==> config.mk <==
export PLATFORM = ihp-sg13g2
export DESIGN_NAME = mcast_head_scheduler
export DESIGN_NICKNAME = d
export VERILOG_FILES = /design/src/rtl/mcast_head_scheduler.sv
export SDC_FILE = /design/constraint.sdc
export NUM_CORES = 1
export LEC_CHECK = 0
export ABC_AREA = 1
export BUFFER_PORTS_ARGS = -buffer_cell sg13g2_buf_2
export CORE_ASPECT_RATIO = 1.5
export CORE_UTILIZATION = 55
export DETAILED_ROUTE_END_ITERATION = 8
export GPL_ROUTABILITY_DRIVEN = 0
export PLACE_DENSITY = 0.87
export SLEW_MARGIN = 20
export SYNTH_ARGS = -nofsm -noshare
export SYNTH_HDL_FRONTEND = slang
export SYNTH_SLANG_ARGS = --single-unit
==> constraint.sdc <==
create_clock -name clk -period 1.7 [get_ports clk]
set_input_delay 0.17 -clock clk [delete_from_list [all_inputs] [get_ports clk]]
set_output_delay 0.17 -clock clk [all_outputs]
set_load 0.01 [all_outputs]
==> src/rtl/mcast_head_scheduler.sv <==
// mcast_head_scheduler: pops FIFO head flits and re-presents pending destinations until all accept.
// Optional MCAST_WAIT_CNT_EN adds a saturating wait_cnt of stalled SERVE cycles.
module mcast_head_scheduler #(
    parameter int NPORT    = 5,
    parameter int DATASIZE = 30,
    parameter int WCNT_W   = 8
) (
    input  logic                clk,
    input  logic                rst_n,
    input  logic                fifo_empty,
    input  logic [DATASIZE-1:0] fifo_data,
    input  logic [NPORT-1:0]    route_label,
    output logic                fifo_rd,
    output logic [NPORT-1:0]    req_label,
    output logic [DATASIZE-1:0] req_data,
    input  logic [NPORT-1:0]    accept,
    output logic                flit_done,
`ifdef MCAST_WAIT_CNT_EN
    output logic [WCNT_W-1:0]   wait_cnt,
`endif
    output logic                busy
);
    typedef enum logic {IDLE, SERVE} state_t;
    state_t state, next_state;
    logic [NPORT-1:0] pending, next_pending;
    logic [DATASIZE-1:0] head_data;
    logic serve_done, pop;

    always_ff @(posedge clk or negedge rst_n)
        if (!rst_n) state <= IDLE;
        else        state <= next_state;

    always_comb begin
        next_pending = pending & ~accept;
        serve_done   = state == SERVE && next_pending == '0;
        pop          = rst_n && !fifo_empty && (state == IDLE || serve_done);
        next_state   = ((state == SERVE && !serve_done) || (pop && route_label != '0)) ? SERVE : IDLE;
    end

    always_comb begin
        fifo_rd   = pop;
        busy      = state == SERVE;
        req_label = busy ? pending : '0;
        req_data  = busy ? head_data : '0;
    end

    // A zero-label head is dropped on load; its done pulse merges with any completion in the same cycle.
    always_ff @(posedge clk or negedge rst_n)
        if (!rst_n) begin
            pending   <= '0;
            head_data <= '0;
            flit_done <= 1'b0;
        end else begin
            pending   <= pop ? route_label : (busy ? next_pending : pending);
            head_data <= pop ? fifo_data : head_data;
            flit_done <= serve_done || (pop && route_label == '0);
        end

`ifdef MCAST_WAIT_CNT_EN
    always_ff @(posedge clk or negedge rst_n)
        if (!rst_n)                                        wait_cnt <= '0;
        else if (pop)                                      wait_cnt <= '0;
        else if (busy && !serve_done && wait_cnt != '1)    wait_cnt <= wait_cnt + 1'b1;
`endif
endmodule

==> ihp-sg13g2_excerpts/config.mk <==
# Some lines of ihp-sg13g2/config.mk
# The design's config.mk overrides what is set with ?=.
export DONT_USE_CELLS += \
sg13g2_lgcp_1 \
sg13g2_sighold \
sg13g2_slgcp_1 \
sg13g2_dfrbp_2
export MIN_ROUTING_LAYER    ?= Metal2
export MAX_ROUTING_LAYER    ?= Metal5
==> ihp-sg13g2_excerpts/tech.lef <==
# Some lines of ihp-sg13g2/lef/sg13g2_tech.lef
LAYER Metal1
  TYPE ROUTING ;
  DIRECTION HORIZONTAL ;
  PITCH 0.42 ;
  WIDTH 0.16 ;
END Metal1
LAYER Metal2
  TYPE ROUTING ;
  DIRECTION VERTICAL ;
  PITCH 0.48 ;
  WIDTH 0.20 ;
END Metal2
LAYER Metal3
  TYPE ROUTING ;
  DIRECTION HORIZONTAL ;
  PITCH 0.42 ;
  WIDTH 0.20 ;
END Metal3
LAYER Metal4
  TYPE ROUTING ;
  DIRECTION VERTICAL ;
  PITCH 0.48 ;
  WIDTH 0.20 ;
END Metal4
LAYER Metal5
  TYPE ROUTING ;
  DIRECTION HORIZONTAL ;
  PITCH 0.42 ;
  WIDTH 0.20 ;
END Metal5
# Some lines of ihp-sg13g2/lef/sg13g2_stdcell.lef
SITE CoreSite
  CLASS CORE ;
  SIZE 0.48 BY 3.78 ;
END CoreSite
==> ihp-sg13g2_excerpts/setRC.tcl <==
# Some lines of ihp-sg13g2/setRC.tcl
# Resistance in kohm and capacitance in pF, per um of wire. Final timing uses extracted values instead.
set_layer_rc -layer Metal2 -resistance 2.53519E-03 -capacitance 1.69121E-04
set_layer_rc -layer Metal3 -resistance 1.54329E-03 -capacitance 1.82832E-04
set_layer_rc -layer Metal4 -resistance 6.31424E-04 -capacitance 1.66454E-04
set_layer_rc -layer Metal5 -resistance 6.84051E-04 -capacitance 8.57431E-05
set_wire_rc -signal -resistance 2.07259E-03 -capacitance 1.73072E-04
set_wire_rc -clock -resistance 2.48603E-03 -capacitance 1.44812E-04
==> ihp-sg13g2_excerpts/cells.lib <==
/* An excerpt, not the whole library; the values are those that the flow read. It holds, for a
   selection of cell families, the type with the most total area after synthesis of run 1. It also
   covers part of the worst setup path after layout of run 1. Delay tables are given for some arcs
   of that path. Other cells, attributes and tables are omitted. */
/* ihp-sg13g2/lib/sg13g2_stdcell_typ_1p20V_25C.lib */
library (sg13g2_stdcell_typ_1p20V_25C) {
  delay_model : table_lookup;
  capacitive_load_unit (1,pf);
  leakage_power_unit : "1pW";
  time_unit : "1ns";
  voltage_unit : "1V";
  nom_temperature : 25;
  nom_voltage : 1.2;
  operating_conditions (sg13g2_stdcell_typ_1p20V_25C) {
    process : 1;
    temperature : 25;
    voltage : 1.2;
  }
  lu_table_template (TIMING_DELAY_7x7ds1) {
    variable_1 : input_net_transition;
    variable_2 : total_output_net_capacitance;
  }
  cell (sg13g2_buf_8) {
    area : 23.5872;
    cell_leakage_power : 692.69;
    pin (X) {
      direction : "output";
      function : "A";
      max_capacitance : 2.4;
    }
    pin (A) {
      direction : "input";
      capacitance : 0.00856578;
      rise_capacitance : 0.00870885;
      fall_capacitance : 0.00842272;
    }
  }
  cell (sg13g2_dfrbpq_1) {
    area : 48.9888;
    cell_leakage_power : 510.516;
    pin (Q) {
      direction : "output";
      function : "IQ";
      max_capacitance : 0.3;
    }
    pin (CLK) {
      direction : "input";
      capacitance : 0.00276968;
      rise_capacitance : 0.00296935;
      fall_capacitance : 0.00253673;
    }
    pin (D) {
      direction : "input";
      capacitance : 0.00141962;
      rise_capacitance : 0.00140953;
      fall_capacitance : 0.00142972;
    }
    pin (RESET_B) {
      direction : "input";
      capacitance : 0.00508666;
      rise_capacitance : 0.00509659;
      fall_capacitance : 0.00507838;
    }
    ff (IQ,IQN) {
      clear : "RESET_B'";
      clocked_on : "CLK";
      next_state : "D";
    }
  }
  cell (sg13g2_inv_1) {
    area : 5.4432;
    cell_leakage_power : 63.0032;
    pin (Y) {
      direction : "output";
      function : "!(A)";
      max_capacitance : 0.3;
    }
    pin (A) {
      direction : "input";
      capacitance : 0.00286745;
      rise_capacitance : 0.0029192;
      fall_capacitance : 0.00281571;
    }
  }
  cell (sg13g2_nand2_1) {
    area : 7.2576;
    cell_leakage_power : 81.2456;
    pin (Y) {
      direction : "output";
      function : "!(A*B)";
      max_capacitance : 0.3;
    }
    pin (A) {
      direction : "input";
      capacitance : 0.00288593;
      rise_capacitance : 0.00292764;
      fall_capacitance : 0.00284422;
    }
    pin (B) {
      direction : "input";
      capacitance : 0.00297812;
      rise_capacitance : 0.00309603;
      fall_capacitance : 0.0028602;
    }
  }
  cell (sg13g2_nand2_2) {
    area : 10.8864;
    pin (Y) {
      direction : "output";
      function : "!(A*B)";
      max_capacitance : 0.6;
      timing () {
        related_pin : "A";
        timing_sense : negative_unate;
        timing_type : combinational;
        cell_fall (TIMING_DELAY_7x7ds1) {
          index_1 ("0.0186, 0.0966, 0.174, 0.3294, 0.6408, 1.263, 2.5074");
          index_2 ("0.001, 0.0468, 0.078, 0.1296, 0.216, 0.36, 0.6");
          values ( \
            "0.027759, 0.128487, 0.194985, 0.3049, 0.488909, 0.795165, 1.30555", \
            "0.0486642, 0.169885, 0.237191, 0.347275, 0.531201, 0.837848, 1.34838", \
            "0.0604594, 0.205843, 0.277278, 0.388975, 0.572965, 0.879277, 1.39052", \
            "0.0763355, 0.262417, 0.345925, 0.467489, 0.655471, 0.962134, 1.4726", \
            "0.099341, 0.346731, 0.452737, 0.598365, 0.809961, 1.12933, 1.64114", \
            "0.131764, 0.467953, 0.607116, 0.796369, 1.05556, 1.42464, 1.97195", \
            "0.178595, 0.631576, 0.82412, 1.07624, 1.41814, 1.88283, 2.53313" \
          );
        }
      }
    }
    pin (A) {
      direction : "input";
      capacitance : 0.00559162;
      rise_capacitance : 0.00568422;
      fall_capacitance : 0.00549903;
    }
    pin (B) {
      direction : "input";
      capacitance : 0.00571313;
      rise_capacitance : 0.00595231;
      fall_capacitance : 0.00547395;
    }
  }
  cell (sg13g2_nor2b_1) {
    area : 9.072;
    pin (Y) {
      direction : "output";
      function : "!(A+!B_N)";
      max_capacitance : 0.3;
      timing () {
        related_pin : "B_N";
        timing_sense : positive_unate;
        timing_type : combinational;
        cell_rise (TIMING_DELAY_7x7ds1) {
          index_1 ("0.0186, 0.0966, 0.174, 0.3294, 0.6408, 1.263, 2.5074");
          index_2 ("0.001, 0.0234, 0.039, 0.0648, 0.108, 0.18, 0.3");
          values ( \
            "0.0718906, 0.203199, 0.292994, 0.441362, 0.689935, 1.10338, 1.79305", \
            "0.105429, 0.236985, 0.327056, 0.475574, 0.724119, 1.13847, 1.82787", \
            "0.126989, 0.258726, 0.348764, 0.49739, 0.746092, 1.15988, 1.85035", \
            "0.15766, 0.290193, 0.380441, 0.529099, 0.777586, 1.19165, 1.88131", \
            "0.199678, 0.335331, 0.425212, 0.574097, 0.822785, 1.23694, 1.92687", \
            "0.257633, 0.399417, 0.489182, 0.638048, 0.887326, 1.3009, 1.99071", \
            "0.33249, 0.488753, 0.578974, 0.728364, 0.977157, 1.39116, 2.08124" \
          );
        }
      }
    }
    pin (A) {
      direction : "input";
      capacitance : 0.00292348;
      rise_capacitance : 0.00299738;
      fall_capacitance : 0.00284958;
    }
    pin (B_N) {
      direction : "input";
      capacitance : 0.00226593;
      rise_capacitance : 0.00229613;
      fall_capacitance : 0.00223574;
    }
  }
}
Cells and area after synthesis of run 1, for the excerpt's cell types.
Instances and area: dfrbpq_1 (count 37, total area 1812.6 sq um); nand2_1 (count 70, total area 508.0 sq um); nand2_2 (count 39, total area 424.6 sq um); inv_1 (count 43, total area 234.1 sq um); buf_8 (count 8, total area 188.7 sq um); nor2b_1 (count 2, total area 18.1 sq um); other types (10) (count 56, total area 513.3 sq um); total (count 255, total area 3699.4 sq um).

Slew, load and delay along the final worst setup path of run 1. With extracted wires. A load is pins plus wire; the timer also models wire resistance, so a delay can differ from the table's value at that load.

Path type: register to output. Clock arrival at the launching flip-flop: 0.2200 ns.

Arc by arc: dfrbpq_1 (timing arc CLK -> Q, transitions rise -> rise, input wire delay 0.0000 ns, input transition 0.0397 ns, load 0.0116 pF, arc delay 0.1973 ns); nor2b_1 (timing arc B_N -> Y, transitions rise -> rise, input wire delay 0.0000 ns, input transition 0.0560 ns, load 0.0097 pF, arc delay 0.1391 ns); nor2_1 (timing arc A -> Y, transitions rise -> fall, input wire delay 0.0001 ns, input transition 0.0952 ns, load 0.0061 pF, arc delay 0.0671 ns); nand2_2 (timing arc B -> Y, transitions fall -> rise, input wire delay 0.0000 ns, input transition 0.0427 ns, load 0.0103 pF, arc delay 0.0466 ns); nand2_2 (timing arc A -> Y, transitions rise -> fall, input wire delay 0.0001 ns, input transition 0.0375 ns, load 0.0287 pF, arc delay 0.0965 ns); nand2_2 (timing arc A -> Y, transitions fall -> rise, input wire delay 0.0004 ns, input transition 0.1103 ns, load 0.0502 pF, arc delay 0.1400 ns); buf_1 (timing arc A -> X, transitions rise -> rise, input wire delay 0.0008 ns, input transition 0.1184 ns, load 0.0462 pF, arc delay 0.2187 ns); inv_1 (timing arc A -> Y, transitions rise -> fall, input wire delay 0.0003 ns, input transition 0.1930 ns, load 0.0056 pF, arc delay 0.0740 ns); buf_2 (timing arc A -> X, transitions fall -> fall, input wire delay 0.0001 ns, input transition 0.0517 ns, load 0.0120 pF, arc delay 0.0913 ns).

Arrival time: 1.2926 ns. Data required time: 1.5300 ns. Path slack: 0.2374 ns.

==> impl_metrics.toml, run 1 <==
[final_layout]
num_antenna_cells = 0
fin_nets = 399
drive_gt1_share_pct = 36.69
fillers = 342
final_cells = 357
area_delta_synth_final_pct = 21.87

[critical_path]
slowest_stage = "buf_1"
r2r_start = "pending[4]"
crit_fanout = 8
startpoint_type = "flop"
critPathArrivalTime_ns = 1.29
worstPathCellList = "nor2b_1 > nor2_1 > nand2_2 > nand2_2 > nand2_2 > buf_1 > inv_1 > buf_2"
required_ns = 1.53
slowest_delay_ns = 0.22
crit_top_cell = "nand2_2"
cp_top_family = "simple AND/OR/NAND/NOR gates"
path_class = "flop to output pin"
critPathLaunch = "pending[4]"
path_buf_inv = 3
crit_path_end_kind = "output pin"

[pwr]
max-vdd-ir-drop_uv = 11710
leakagePower_nw = 149.3
power_w = 0.003488
p_per_area_nw_per_um2 = 773.6

[clock_tree]
cts-resized-gates = 0
cts_hold_buf = 0
cts_tree = "done"
htree_levels = 3
cts_sinks = 37
cts-root-buf = "buf_4"
path_clk_slew_ns = 0.04
cts_buffer_depth = 2
cts_setup_buffers = 0
clk_latency_ns = 0.22
cts_buffers = 9

[floorplanning]
io_pins = 81
core_area_um2 = 6510
taps = 0
die_h_um = 135.5
row_count = 26
initial_core_util_pct = 56.83
die_w_um = 102.0
dieArea_um2 = 13810

[yosys]
yosysUniqueCellTypes = 16
synth_most_common_cell = "nand2_1"
syn_area_um2 = 3700
netlist.area_leader.share_pct = 49.00
syn_inst = 255
synth_common_cells = "nand2_1, inv_1, nand2_2, dfrbpq_1, nand3_1"
yosys.area.top_type = "dfrbpq_1"
synth_warnings = 1
seq_area_frac_synth_pct = 49.00
synth.net_count = 298
synth.avg_cell_area_um2 = 14.51
ys_ff_latch = 37
synth_flop_cell = "dfrbpq_1"
synth_area_leaders = "dfrbpq_1, nand2_1, nand2_2"

[detailed_routing]
num_vias = 1753
antenna_left = 0
route.detailed.drc = 0
vias_per_cell = 4.910
first_pass_iters = 4
wl_per_cell_um = 20.59
wl_um = 7352
drt_iter0_markers = 83

[sta]
hold_viol_final = 0
max_freq_ghz = 0.6837
worst_pin_slew_ns = 0.2488
period_share_pct = 86.03
drv_fanout = 0
finClkSkew_ns = 0.004644
relSlewSlack_pct = 90.08
rsz0062_at_grt = "false"
min_period_ns = 1.463
setup_viol = 0
maxSlewViolCount = 0
fin_tns_setup_ns = 0

[worst_hold_path]
min_from = "fifo_data[19]"
hp-class = "input port to flop"

[job]
maxCapViolCount = 0

[grt]
grt_overflow = 0
track_usage_pct = 7.645
grt_pass1_vias = 1730
grt_pass1_wl_um = 11260
grt_max_degree = 9
antenna_found_initial = 0

[placed_design]
place_inst = 345
portBuffers = 80
place_hpwl_um = 6075

[outcome]
status = "finished, final reports clean"
-- flip-flops by register name (all words and copies together), names as in the netlist --
| register | count |
|---|---|
| head_data | 30 |
| flit_done | 1 |
| pending | 5 |
| busy | 1 |
-- routing by layer --
metal,GRT usage (%),routed length [um],up-vias
Metal1,-,-,1000
Metal2,23.29,4589,724
Metal3,9.532,2643,29
Metal4,0,119,0
Metal5,0,0,-
-- layout by cell type, fill, tap and decap left out --
master,n
buf_2,81
nand2_1,70
inv_1,46
nand2_2,39
dfrbpq_1,37
nand3_1,36
buf_1,25
buf_4,9
a22oi_1,5
nor2_1,2
nor2b_1,2
nor2_2,1
nor2b_2,1
or2_1,1
nor4_1,1
o21ai_1,1
-- power by group --
| group | total (W) | switching [W] | internal, W |
|---|---|---|---|
| clock network | 0.000390 | 0.000191 | 0.000199 |
| logic | 0.00120 | 0.000686 | 0.000514 |
| registers | 0.00190 | 0.000166 | 0.00173 |
-- area by class of cell --
type / instances / area (um^2) / share of cell area, %
clock buffer: 9 / 130.6 / 2.897
clock inverter: 3 / 16.33 / 0.3622
inverter: 43 / 234.1 / 5.191
multi-input combinational: 159 / 1399 / 31.03
sequential: 37 / 1813 / 40.20
timing repair buffer: 106 / 916.3 / 20.32
-- path summary, 6_finish.rpt --
path,to,slack [ns],cells after the start
max,fifo_rd,0.24,8
min,head_data[19],0.12,3
max reg2reg,head_data[12],0.44,9
min reg2reg,head_data[15],0.29,2
max in group asynchronous,head_data[17],0.97,3
min in group asynchronous,pending[1],0.19,1
-- metrics by stage --
| step | instance area, um^2 | hold WS, ns | setup WS (ns) | util (%) |
|---|---|---|---|---|
| floorplan | 3700 | 0.2657 | 0.7581 | - |
| global placement | 4362 | 0.2757 | 0.4914 | 67.00 |
| detailed placement | 4362 | 0.2785 | 0.4429 | 67.00 |
| CTS | 4509 | 0.1085 | 0.2327 | 69.26 |
| global route | 4509 | 0.1022 | 0.1119 | 69.26 |
| finish | 4509 | 0.1151 | 0.2374 | 69.26 |
-- kinds of logic after synthesis --
group           synth area share (%)
flops                          49.00
buf+inv                        13.19
compound gates                 1.712
simple gates                   36.10
-- worst register-to-register path, stage by stage, from the launching register on --
cell and delay [ns]:
dfrbpq_1 0.20, nor2b_1 0.14, nor2_1 0.07, nand2_2 0.05, nand2_2 0.10, nand2_2 0.14, buf_2 0.17, buf_1 0.18
nand2_2 0.08, nand2_2 0.03
Note: power is estimated with default switching activity, not from simulation.
==> inputs of run 2 (changes only) <==
CORE_UTILIZATION = 50   (was 55)
PLACE_DENSITY = 0.8   (was 0.87)
==> impl_metrics.toml, run 2 (same netlist as run 1, synthesis figures left out) <==
[grt]
track_usage_pct = 7.259
grt_overflow = 0
grt_max_degree = 9
grt_pass1_vias = 1861
antenna_found_initial = 0
grt_pass1_wl_um = 11730

[critical_path]
worstPathCellList = "nor2b_1 > nor2_1 > nand2_2 > nand2_2 > nand2_2 > buf_1 > inv_1 > buf_2"
cp_top_family = "simple AND/OR/NAND/NOR gates"
slowest_stage = "dfrbpq_1"
critPathArrivalTime_ns = 1.24
crit_top_cell = "nand2_2"
crit_path_end_kind = "output pin"
path_buf_inv = 3
startpoint_type = "flop"
slowest_delay_ns = 0.21
crit_fanout = 8
path_class = "flop to output pin"
required_ns = 1.53

[clock_tree]
cts_sinks = 37
cts-resized-gates = 0
path_clk_slew_ns = 0.04
cts_hold_buf = 0
cts-root-buf = "buf_4"
htree_levels = 3
cts_setup_buffers = 0
cts_buffer_depth = 2
cts_tree = "done"
clk_latency_ns = 0.22
cts_buffers = 9

[final_layout]
num_antenna_cells = 0
drive_gt1_share_pct = 36.49
fin_util_pct = 63.68
regMostFlops = "head_data"
fin_nets = 401
largest_reg_flops = 30
mostFrequentLayoutCells = "buf_2, nand2_1, inv_1"
fillers = 417
final_common_cell = "buf_2"
reg_top3 = "head_data x30, pending x5"
area_delta_synth_final_pct = 22.27
final_cells = 359

[detailed_routing]
wl_per_cell_um = 20.38
antenna_left = 0
num_vias = 1772
vias_per_cell = 4.936
drt_iter0_markers = 103
first_pass_iters = 4
wl_um = 7315
route.detailed.drc = 0

[pwr]
p_sw_w = 0.001028
leakagePower_nw = 179.1
power_frac_clock_pct = 11.1
p_per_area_nw_per_um2 = 767.9
p_int_w = 0.002445
power_frac_seq_pct = 55.0
max-vdd-ir-drop_uv = 7051
combPwrFrac_pct = 33.9
swShare_pct = 29.60

[sta]
max_freq_ghz = 0.7103
fin_tns_setup_ns = 0
relSlewSlack_pct = 90.88
finClkSkew_ns = 0.001767
hold_viol_final = 0
setup_viol = 0
rsz0062_at_grt = "false"
worst_pin_slew_ns = 0.2288
period_share_pct = 82.82
drv_fanout = 0
fin_hold_ws_ns = 0.1220
min_period_ns = 1.408
maxSlewViolCount = 0

[floorplanning]
io_pins = 81
row_count = 27
taps = 0
core_area_um2 = 7103
die_h_um = 140.4
dieArea_um2 = 14770
initial_core_util_pct = 52.08
die_w_um = 105.2

[job]
maxCapViolCount = 0

[placed_design]
place_hpwl_um = 6215
portBuffers = 80
place_inst = 347

[outcome]
status = "finished, final reports clean"

[worst_hold_path]
hp-class = "input port to flop"
[run 2: changes by cell type in the layout (fill, tap and decap cells not counted), sizes merged]
cell,previous run,this run
buf,115,117
[run 2: through the flow]
stage | power [W] | cell area, um^2 | setup slack, ns
2_1_floorplan | 0.002770 | 3700 | 0.7581
3_3_place_gp | 0.003092 | 4376 | 0.4887
3_5_place_dp | 0.003126 | 4376 | 0.4667
4_1_cts | 0.003515 | 4523 | 0.2667
5_1_grt | 0.003715 | 4523 | 0.1254
6_report | 0.003473 | 4523 | 0.2921
[run 2: worst register-to-register path, stage by stage (launching register included)]
cell and delay [ns]:
dfrbpq_1 0.21, nor2b_1 0.14, nor2_1 0.06, nand2_2 0.05, nand2_2 0.10, nand2_2 0.12, buf_1 0.13, buf_1 0.17
nand2_2 0.08, nand2_2 0.03
[run 2: power by group through the flow]
stage / registers, W / clock network [W] / logic (W)
3_3_place_gp: 0.00192 / 0 / 0.00117
5_1_grt: 0.00194 / 0.000434 / 0.00134
3_5_place_dp: 0.00192 / 0 / 0.00120
2_1_floorplan: 0.00188 / 0 / 0.000890
6_report: 0.00191 / 0.000385 / 0.00118
4_1_cts: 0.00191 / 0.000397 / 0.00121
[run 2: metal layers]
metal / GRT usage [%] / wire [um] / vias up
Metal4: 0 / 149 / 0
Metal2: 21.43 / 4666 / 741
Metal3: 9.052 / 2499 / 27
Metal1: - / - / 1004
Metal5: 0 / 0 / -
[run 2: worst paths after layout]
| check | start | endpoint | slack, ns | depth (start not counted) |
|---|---|---|---|---|
| max | pending[2] | fifo_rd | 0.29 | 8 |
| min | fifo_data[18] | head_data[18] | 0.12 | 3 |
| max reg2reg | pending[2] | head_data[10] | 0.52 | 9 |
| min reg2reg | head_data[6] | head_data[6] | 0.29 | 2 |
| max in group asynchronous | rst_n | pending[4] | 0.77 | 4 |
| min in group asynchronous | rst_n | head_data[20] | 0.17 | 1 |
[run 2: area by class of cell]
type | instances | area, um^2 | share of cell area [%]
Timing Repair Buffer | 108 | 930.8 | 20.58
Multi-Input combinational cell | 159 | 1399 | 30.93
Clock buffer | 9 | 130.6 | 2.888
Inverter | 43 | 234.1 | 5.174
Sequential cell | 37 | 1813 | 40.07
Clock inverter | 3 | 16.33 | 0.3610
==> inputs of run 3 (changes only) <==
CORE_UTILIZATION = 46   (was 50)
PLACE_DENSITY = 0.78   (was 0.8)
clock period = 1.2 ns   (was 1.7 ns; I/O delays follow)
==> impl_metrics.toml, run 3 (same netlist as run 1, synthesis figures left out) <==
[detailed_routing]
antenna_left = 0
num_vias = 1810
wl_um = 7629
drt_iter0_markers = 93
route.detailed.drc = 0
vias_per_cell = 4.945
wl_per_cell_um = 20.84
first_pass_iters = 4

[final_layout]
num_antenna_cells = 0
largest_reg_flops = 30
fillers = 448
mostFrequentLayoutCells = "buf_2, nand2_1, inv_1"
area_delta_synth_final_pct = 25.50
reg_top3 = "head_data x30, pending x5"
fin_util_pct = 60.13
fin_nets = 408
drive_gt1_share_pct = 40.71
regMostFlops = "head_data"
final_cells = 366
final_common_cell = "buf_2"

[job]
maxCapViolCount = 0

[grt]
track_usage_pct = 7.009
grt_overflow = 0
antenna_found_initial = 0
grt_pass1_wl_um = 11820
grt_max_degree = 9
grt_pass1_vias = 1852

[critical_path]
startpoint_type = "flop"
critPathArrivalTime_ns = 1.00
path_class = "flop to output pin"
crit_fanout = 6
critPathLaunch = "pending[4]"
crit_path_end_kind = "output pin"
required_ns = 1.08
r2r_start = "pending[2]"

[placed_design]
place_inst = 351
portBuffers = 80
place_hpwl_um = 6234

[worst_hold_path]
min_from = "fifo_data[21]"
hp-class = "input port to flop"

[sta]
max_freq_ghz = 0.8957
drv_fanout = 0
period_share_pct = 93.03
finClkSkew_ns = 0.004193
fin_hold_ws_ns = 0.05982
fin_tns_setup_ns = 0
min_period_ns = 1.116
worst_pin_slew_ns = 0.2323
hold_viol_final = 0
rsz0062_at_grt = "true"
relSlewSlack_pct = 90.74
maxSlewViolCount = 0
setup_viol = 0

[clock_tree]
clk_latency_ns = 0.23
cts-root-buf = "buf_4"
htree_levels = 3
cts_tree = "done"
cts_buffer_depth = 2
path_clk_slew_ns = 0.04
cts_buffers = 9
cts_sinks = 37
cts_hold_buf = 0

[floorplanning]
row_count = 28
io_pins = 81
core_area_um2 = 7722
taps = 0
die_h_um = 144.8
dieArea_um2 = 15670
initial_core_util_pct = 47.91
die_w_um = 108.2

[outcome]
status = "finished, final reports clean"

[pwr]
leakagePower_nw = 215.3
p_per_area_nw_per_um2 = 1093
power_w = 0.005073
max-vdd-ir-drop_uv = 15640
[run 3: cell count changes in the layout (fill, tap and decap cells not counted), moves of 2 or more]
cell,previous run,this run
buf_2,81,86
dfrbpq_1,37,33
nand2_1,70,66
nand2_2,39,43
buf_4,9,11
dfrbpq_2,0,4
[run 3: path summary, 6_finish.rpt]
kind / end / slack (ns) / cells past startpoint
worst max-delay path: fifo_rd / 0.08 / 8
worst min-delay path: head_data[21] / 0.06 / 3
worst max register to register: head_data[18] / 0.09 / 9
worst min register to register: head_data[7] / 0.29 / 2
max in group asynchronous: pending[0] / 0.55 / 3
min in group asynchronous: head_data[19] / 0.11 / 1
[run 3: critical path, cell delays in order (launching register included)]
cell and delay (ns):
dfrbpq_2 0.19, nor2b_2 0.09, nor2_2 0.06, nand2_2 0.06
nand2_2 0.04, nand2_2 0.11, buf_8 0.11, inv_1 0.03
buf_2 0.07
[run 3: timing repair]
action                                  4_1_cts  5_1_grt
setup buffers                                 0        3
pin swaps                                     0        0
gates resized for setup                       3       18
hold endpoints to repair                      0        0
endpoints found under the setup margin       15       17
[run 3: layout make-up]
cell class | count | area (um^2) | area share [%]
inverters | 43 | 234.1 | 5.041
flip-flops and latches | 37 | 1820 | 39.19
repair buffers | 115 | 1022 | 22.00
clock buffers | 9 | 130.6 | 2.814
multi-input cells | 159 | 1421 | 30.60
clock inverters | 3 | 16.33 | 0.3517
[run 3: per-stage QoR]
step | area [um^2] | setup WS, ns
global route | 4643 | -0.01066
finish | 4643 | 0.08360
CTS | 4560 | 0.005988
floorplan | 3700 | 0.2987
detailed placement | 4407 | 0.1674
global placement | 4407 | 0.1567
[run 3: layer usage]
metal	global-route usage (%)	wire [um]	vias up
Metal1	-	-	1017
Metal2	21.19	4818	762
Metal3	8.604	2670	31
Metal4	0	141	0
Metal5	0	0	-
[run 3: power breakdown]
part | switching, W | total, W | internal, W
clock | 0.000288 | 0.000570 | 0.000282
sequential | 0.000243 | 0.00271 | 0.00246
combinational | 0.000979 | 0.00180 | 0.000817
